$ cat config.mk
export PLATFORM = ihp-sg13g2
export DESIGN_NAME = logic_unit_pipe
export DESIGN_NICKNAME = d
export VERILOG_FILES = /design/src/rtl/logic_unit_pipe.sv
export SDC_FILE = /design/constraint.sdc
export NUM_CORES = 1
export LEC_CHECK = 0
export BUFFER_PORTS_ARGS = -buffer_cell sg13g2_buf_2
export CAP_MARGIN = 20
export CORE_MARGIN = 17
export CORE_UTILIZATION = 48
export DETAILED_ROUTE_END_ITERATION = 10
export GPL_ROUTABILITY_DRIVEN = 1
export PLACE_DENSITY = 0.72
export SYNTH_ARGS = -nofsm -noshare
export SYNTH_HDL_FRONTEND = slang
export SYNTH_SLANG_ARGS = --single-unit
export TNS_END_PERCENT = 1
$ cat constraint.sdc
create_clock -name clk -period 3.75 [get_ports clk]
set_input_delay 0 -clock clk [delete_from_list [all_inputs] [get_ports clk]]
set_output_delay 0 -clock clk [all_outputs]
set_load 0.01 [all_outputs]
$ cat src/rtl/logic_unit_pipe.sv
`default_nettype none
// ============================================================================
// Module  : logic_unit_pipe
// Brief   : Two-stage valid/ready bitwise logic unit with accumulator Y operand
//           and registered zero/parity flags.
// Revision: 1.0 - initial release
// ============================================================================
module logic_unit_pipe #(
    parameter int               WIDTH   = 8,
    parameter logic [WIDTH-1:0] ACC_RST = '0
) (
    input  logic             clk,
    input  logic             rst,
    input  logic             in_valid,
    output logic             in_ready,
    input  logic [WIDTH-1:0] x,
    input  logic [WIDTH-1:0] y,
    input  logic [2:0]       op,
    input  logic             acc_sel,
    input  logic             acc_wr,
    input  logic             acc_clr,
    output logic             out_valid,
    input  logic             out_ready,
    output logic [WIDTH-1:0] result,
    output logic             zero,
    output logic             parity,
    output logic [WIDTH-1:0] acc_q
);

    localparam logic [2:0] c_OP_OR   = 3'd0;
    localparam logic [2:0] c_OP_AND  = 3'd1;
    localparam logic [2:0] c_OP_XOR  = 3'd2;
    localparam logic [2:0] c_OP_NOTX = 3'd3;
    localparam logic [2:0] c_OP_NOR  = 3'd4;
    localparam logic [2:0] c_OP_NAND = 3'd5;
    localparam logic [2:0] c_OP_XNOR = 3'd6;

    logic             s1_valid_q,   s1_valid_d;
    logic [WIDTH-1:0] s1_x_q,       s1_x_d;
    logic [WIDTH-1:0] s1_y_q,       s1_y_d;
    logic [2:0]       s1_op_q,      s1_op_d;
    logic             s1_acc_sel_q, s1_acc_sel_d;
    logic             s1_acc_wr_q,  s1_acc_wr_d;
    logic             s2_valid_q,   s2_valid_d;
    logic [WIDTH-1:0] result_q,     result_d;
    logic             zero_q,       zero_d;
    logic             parity_q,     parity_d;
    logic [WIDTH-1:0] acc_d;

    logic             w_s2_adv;
    logic             w_s1_adv;
    logic [WIDTH-1:0] w_y_op;
    logic [WIDTH-1:0] w_res;

    // in_ready is purely combinational from out_ready: no skid buffer.
    assign w_s2_adv = !s2_valid_q || out_ready;
    assign w_s1_adv = !s1_valid_q || w_s2_adv;
    assign in_ready = w_s1_adv;

    // The accumulator is read at the stage-2 load edge, so a write by the
    // previous beat on the prior edge is already visible here.
    assign w_y_op = s1_acc_sel_q ? acc_q : s1_y_q;

    always_comb begin
        w_res = s1_x_q;
        case (s1_op_q)
            c_OP_OR:   w_res = s1_x_q | w_y_op;
            c_OP_AND:  w_res = s1_x_q & w_y_op;
            c_OP_XOR:  w_res = s1_x_q ^ w_y_op;
            c_OP_NOTX: w_res = ~s1_x_q;
            c_OP_NOR:  w_res = ~(s1_x_q | w_y_op);
            c_OP_NAND: w_res = ~(s1_x_q & w_y_op);
            c_OP_XNOR: w_res = ~(s1_x_q ^ w_y_op);
            default:   w_res = s1_x_q;
        endcase
    end

    always_comb begin
        s1_valid_d   = s1_valid_q;
        s1_x_d       = s1_x_q;
        s1_y_d       = s1_y_q;
        s1_op_d      = s1_op_q;
        s1_acc_sel_d = s1_acc_sel_q;
        s1_acc_wr_d  = s1_acc_wr_q;
        if (w_s1_adv) begin
            s1_valid_d = in_valid;
            if (in_valid) begin
                s1_x_d       = x;
                s1_y_d       = y;
                s1_op_d      = op;
                s1_acc_sel_d = acc_sel;
                s1_acc_wr_d  = acc_wr;
            end
        end
    end

    always_comb begin
        s2_valid_d = s2_valid_q;
        result_d   = result_q;
        zero_d     = zero_q;
        parity_d   = parity_q;
        acc_d      = acc_q;
        if (w_s2_adv) begin
            s2_valid_d = s1_valid_q;
            if (s1_valid_q) begin
                result_d = w_res;
                zero_d   = ~|w_res;
                parity_d = ^w_res;
                if (s1_acc_wr_q) begin
                    acc_d = w_res;
                end
            end
        end
        // Clear wins over a coincident accumulate write.
        if (acc_clr) begin
            acc_d = ACC_RST;
        end
    end

    always_ff @(posedge clk or posedge rst) begin
        if (rst) begin
            s1_valid_q   <= 1'b0;
            s1_x_q       <= '0;
            s1_y_q       <= '0;
            s1_op_q      <= 3'd0;
            s1_acc_sel_q <= 1'b0;
            s1_acc_wr_q  <= 1'b0;
            s2_valid_q   <= 1'b0;
            result_q     <= '0;
            zero_q       <= 1'b0;
            parity_q     <= 1'b0;
            acc_q        <= ACC_RST;
        end else begin
            s1_valid_q   <= s1_valid_d;
            s1_x_q       <= s1_x_d;
            s1_y_q       <= s1_y_d;
            s1_op_q      <= s1_op_d;
            s1_acc_sel_q <= s1_acc_sel_d;
            s1_acc_wr_q  <= s1_acc_wr_d;
            s2_valid_q   <= s2_valid_d;
            result_q     <= result_d;
            zero_q       <= zero_d;
            parity_q     <= parity_d;
            acc_q        <= acc_d;
        end
    end

    assign out_valid = s2_valid_q;
    assign result    = result_q;
    assign zero      = zero_q;
    assign parity    = parity_q;

endmodule
`default_nettype wire

---- Word level (Yosys, flattened, before mapping) ----
Cells that the tools add are included.
storage, ports and cells
  memories kept ........................... 0
  logic and storage cells ................. 44
  input port bits ......................... 26
  register bits ........................... 41
  bits in read-only memories .............. 0
  bits in latches ......................... 0
  memory bits (writable) .................. 0
operators by class
  shift-type cells ........................ 0
  reductions and logical operators ........ 14
  eq/ne operators ......................... 6
  multipliers ............................. 0
  divide/modulo/power cells ............... 0
  muxes and demuxes ....................... 6
  bitwise logic cells ..................... 7
  add/subtract/negate cells ............... 0
  $lt $le $gt $ge ......................... 0
operators with widths
  cell                count
  $pmux 8 s7          1
  $mux 8              5
  $not 8->8           4
  $eq 3x3->1 const B  3
  $and 8x8->8         1
  $or 8x8->8          1
  $reduce_or 8->1     1
  $reduce_xor 8->1    1
  $xor 8x8->8         1
  $eq 3x2->1 const B  2
  $reduce_bool 2->1   3
  $reduce_and 2->1    2
  $eq 3x1->1 const B  1
  $logic_not 1->1     3
  $logic_not 3->1     1
  $reduce_and 3->1    1
  $logic_or 1x1->1    2

---- Logic depth before layout (Yosys ltp) ----
  word-level depth ........................ 8
  gate-level depth with buffers ........... 8

---- Least setup slack after synthesis ----
No wires, ideal clock.
  kind .................................... reg2reg
  start point ............................. register s1_acc_sel_q
  end point ............................... register zero_q (netlist: zero)
  cell stages (with the launch flop) ...... 9
  data arrival time ....................... 1.090 ns
  library setup time ...................... 0.117 ns
  data required time ...................... 3.633 ns
  path buffers ............................ 1
  slack ................................... 2.543 ns
  cell sequence ........................... dfrbpq_1 -> buf_16 -> mux2_1 -> and3_1 -> nor3_2 -> and4_1 -> a22oi_1 -> nor3_1 -> a21o_1
between the ends
  cells in the longest elaborated chain, start to end .. 6
  elaborated cells on any way between the ends .. 10
  classes of those cells .................. mux (2); bitwise (6); reduce/logical (2)
RTL lines
  item                                       RTL line    source
  start: declaration                         42          logic s1_acc_sel_q, s1_acc_sel_d;
  start signal: assignment                   138         s1_acc_sel_q <= s1_acc_sel_d;
  $mux 8 (*)                                 62          assign w_y_op = s1_acc_sel_q ? acc_q : s1_y_q;
  $xor 8x8->8, or another cell as far along  69, 73
  $not 8->8 (on tied branches)               73, 71, 72
  $pmux 8 s7 (*)                             66          case (s1_op_q)
  $reduce_or 8->1 (*)                        107         zero_d = ~|w_res;
  $logic_not 1->1 (*)                        107
  end signal: assignment                     142         zero_q <= zero_d;
  end: declaration                           46          logic zero_q, zero_d;
Every way passes the cells marked *; elsewhere a longest branch is shown, timed or not.
A chain may end at the register's enable or synchronous reset.

---- Final worst setup path ----
Same ends and word-level chain as after synthesis.

==> impl_results.md <==
- DRT Pass-1 Iters: 4
- Metal4 Routed Length: approximately 42 um
- Metal2 Routed Length: 3470 um
- Leak pwr: 213 nW
- Area growth syn-to-layout: 25.3%
- Cell-internal power: 0.969 mW
- CTS H-tree depth: 3
- DP Worst Slack: ~2.3 ns
- Routed length on Metal3: 2880 um
- Number of max-cap violations: 0
- Largest net degree at the start of global routing: 9
- Clock tree skew after final layout: about 0.0077 ns
- Crit path largest cell delay: 0.24 ns
- Worst reg2reg setup slack: between 2 and 2.5 ns
- Final cycle utilization of the critical path: 0.386
- Antenna diode instance count: 0
- Core Footprint: 0.00772 mm^2
- Worst EP arrival: around 1.6 ns
- Count of pins on the block boundary: 46
- Switching power as a share of total power: 0.231
- Portion of total power attributed to sequential cells: 0.585
- Remaining global-route overflow: 0
- Result of the run: finished clean
- Slowest cell on the critical path: sg13g2_dfrbpq_1
- Wire length of the first global-routing pass: around 10000 um
- CTS tree: done
- Most used DFF post-synth: sg13g2_dfrbpq_1
- Share of total power in the clock network: 0.153
- HP Class: in2async
- Combinational group share of total power: 0.262
- Number of antenna violations at the first check in global routing: 0
- Die Footprint: 0.0153 mm^2
- CP max FO: 5
- Worst ir drop on vdd: between 1500 and 2000 uV
- Synthesized area per cell: about 20 um^2
- Slew at the pin closest to its max-slew limit: 0.244 ns
- Number of standard-cell rows in the floorplan: 23
- X dimension of the die: 124 um
- Gp weighted congestion: 0.486
- Crit start category: flip-flop
- Buffers and inverters on the worst path: 1
- Synth area leader: sg13g2_dfrbpq_1
- CTS clk-pin slew, worst paths: 0.04 ns
- Max-fanout violation count: 0
- Number of buffers created by CTS: 9
- Combined global-route utilization of all metal layers: 0.0622
- FF+latch count, synth: 41
- Antenna Violating Nets Remaining: 0
- Starting density of the core: 0.498
- Netlist area before placement: 0.00385 mm^2
- Fin worst setup slack: 2.30 ns
- Ratio of routed vias to standard cells: 5.42
- Top cell type's share of synthesized area: 0.522
- Required time at the endpoint of the critical path: 3.86 ns
- Setup repair after global routing missed its margin: no
- Crit path cell chain: buf_1 > mux2_1 > and3_1 > nor3_2 > and4_1 > a22oi_1 > nor3_1 > a21o_1
- Psw: roughly 0.3 mW
- DIE HEIGHT: 124 um
- Worst hold slack: 0.116 ns
- Total setup violations reported at the end of the flow: 0
- Top post-synthesis cells by area: sg13g2_dfrbpq_1 (52%), sg13g2_mux2_1 (15%), sg13g2_xnor2_1 (5.7%)
- Slew Viols, Final: 0
- Power per Cell Area: 262 mW/mm^2
- Total wire length after detailed routing: 6390 um
- Final period demand of the worst path: 1.45 ns
- Type of the setup path with the least slack: reg2reg
- Count of buffers inserted at the top-level ports: 45
- Syn nets: 218
- Half-perimeter wire length after placement: 4880 um
- Initial detailed-routing violation count: 59
- Via count of the first global-routing pass: between 1500 and 2000
- Critical Path End Type: flip-flop
- Register area share after synthesis: 0.522
- Maximum achievable frequency: 691 MHz
- Number of tapcells: 0
- Count of unique library cells instantiated by Yosys: 24
- Count of nets after finishing: 305
- Hold violation count in the final report: 0
- Number of standard cells after synthesis: 192
- CTS sink cnt: 41
- Total via count in the routed design: 1540
- Cell family with the largest share of critical-path delay: simple AND/OR/NAND/NOR gates
- Number of remaining DRC errors: 0
- Syn. warnings: 1
- Per-cell routed wire length: between 20 and 25 um
- Power, Total: 1.26 mW
- Worst max-slew margin expressed relative to the limit: 0.903
- Clock root buffer master: sg13g2_buf_4
- CTS Buffer Depth: 2
- Source-to-sink clock delay at the later pin of the worst-skew pair: 0.23 ns
- Fraction of final layout cells sized beyond drive strength 1: 0.218
- Total negative setup slack: 0 ns
==> synth_stat cells (2+ instances only) <==
cell             instances
sg13g2_dfrbpq_1         41
sg13g2_mux2_1           31
sg13g2_nor2_1           28
sg13g2_xnor2_1          15
sg13g2_nand2_1          11
sg13g2_a21oi_1           8
sg13g2_and3_1            8
sg13g2_o21ai_1           8
sg13g2_xor2_1            8
sg13g2_nor3_2            7
sg13g2_buf_1             6
sg13g2_nand2b_1          5
sg13g2_and4_1            2
sg13g2_inv_1             2
sg13g2_nor3_1            2
sg13g2_nor4_1            2
==> per-stage QoR <==
stage          instances  cell area, um^2   util
2_1_floorplan        192             3850      -
3_5_place_dp         244             4260  0.552
6_report             284             4820  0.624
3_3_place_gp         244             4260  0.552
5_1_grt              284             4820  0.624
4_1_cts              284             4820  0.624
==> cell type report <==
| class | instances | area [um^2] |
|---|---|---|
| fill | 398 | 2900 |
| sequential | 41 | 2010 |
| timing repair buffer | 85 | 916 |
| clock inverter | 7 | 38.1 |
| multi-input combinational | 140 | 1710 |
| inverter | 2 | 10.9 |
| clock buffer | 9 | 131 |
==> layout by cell type (no fill, tap or decap) <==
| cell | n |
|---|---|
| sg13g2_dlygate4sd3_1 | 24 |
| sg13g2_nand2b_2 | 1 |
| sg13g2_nor4_1 | 2 |
| sg13g2_a21oi_1 | 8 |
| sg13g2_xnor2_1 | 15 |
| sg13g2_a21o_1 | 1 |
| sg13g2_buf_1 | 16 |
| sg13g2_nor3_1 | 2 |
| sg13g2_buf_2 | 45 |
| sg13g2_nor2_1 | 28 |
| sg13g2_a22oi_1 | 1 |
| sg13g2_nor3_2 | 7 |
| sg13g2_nand2_1 | 11 |
| sg13g2_o21ai_1 | 8 |
| sg13g2_and3_1 | 8 |
| sg13g2_mux2_1 | 31 |
| sg13g2_dfrbpq_1 | 41 |
| sg13g2_xor2_1 | 8 |
| sg13g2_buf_4 | 9 |
| sg13g2_nand3_1 | 1 |
| sg13g2_nand2b_1 | 5 |
| sg13g2_nand3b_1 | 1 |
| sg13g2_inv_1 | 9 |
| sg13g2_and4_1 | 2 |
==> state kept, by name, summed over array words and instances (netlist names) <==
| register | flops |
|---|---|
| s1_acc_wr_q | 1 |
| zero | 1 |
| result | 8 |
| s1_x_q | 8 |
| out_valid | 1 |
| s1_valid_q | 1 |
| s1_acc_sel_q | 1 |
| s1_op_q | 3 |
| parity | 1 |
| s1_y_q | 8 |
| acc_q | 8 |
==> logic make-up (layout without fill, tap and decap cells) <==
group                     count (synthesis)  in the layout  share of synthesized area
and+or+nand+nor                          68             68                      0.169
DFF                                      41             41                      0.522
muxes                                    31             31                      0.146
xor gates and xnor gates                 23             23                     0.0868
AOI/OAI and AO/OA                        18             18                     0.0439
buffers and inverters                    11            103                     0.0321
==> final timing paths <==
| path | from | end | cells after the start |
|---|---|---|---|
| setup reg to reg | s1_acc_sel_q | zero | 8 |
| min in group clk | result[3] | result[3] | 2 |
| setup / recovery | s1_acc_sel_q | zero | 8 |
| max in group asynchronous | rst | acc_q[4] | 4 |
| hold reg to reg | result[3] | result[3] | 2 |
| hold / removal | rst | acc_q[3] | 2 |
==> routing by layer <==
metal | GRT usage | share of wire | up-vias
Metal5 | 0 | 0 | -
Metal4 | 0 | 0.0066 | 0
Metal3 | 0.0999 | 0.45 | 6
Metal2 | 0.156 | 0.54 | 668
Metal1 | - | - | 866
==> power groups by stage <==
stage / clock [mW] / combinational [mW] / sequential (mW)
after floorplan: 0 / 0.229 / 0.745
after global placement: 0 / 0.314 / 0.746
after detailed placement: 0 / 0.317 / 0.746
after CTS: 0.198 / 0.332 / 0.740
after global routing: 0.217 / 0.369 / 0.747
final: 0.193 / 0.330 / 0.738
==> repair_timing <==
action                    in CTS  in global routing
gates resized for setup        0                  0
setup buffers                  0                  0
hold endpoints to repair      31                  0
hold buffers                  24                  0
Note: power is estimated with default switching activity, not from simulation.
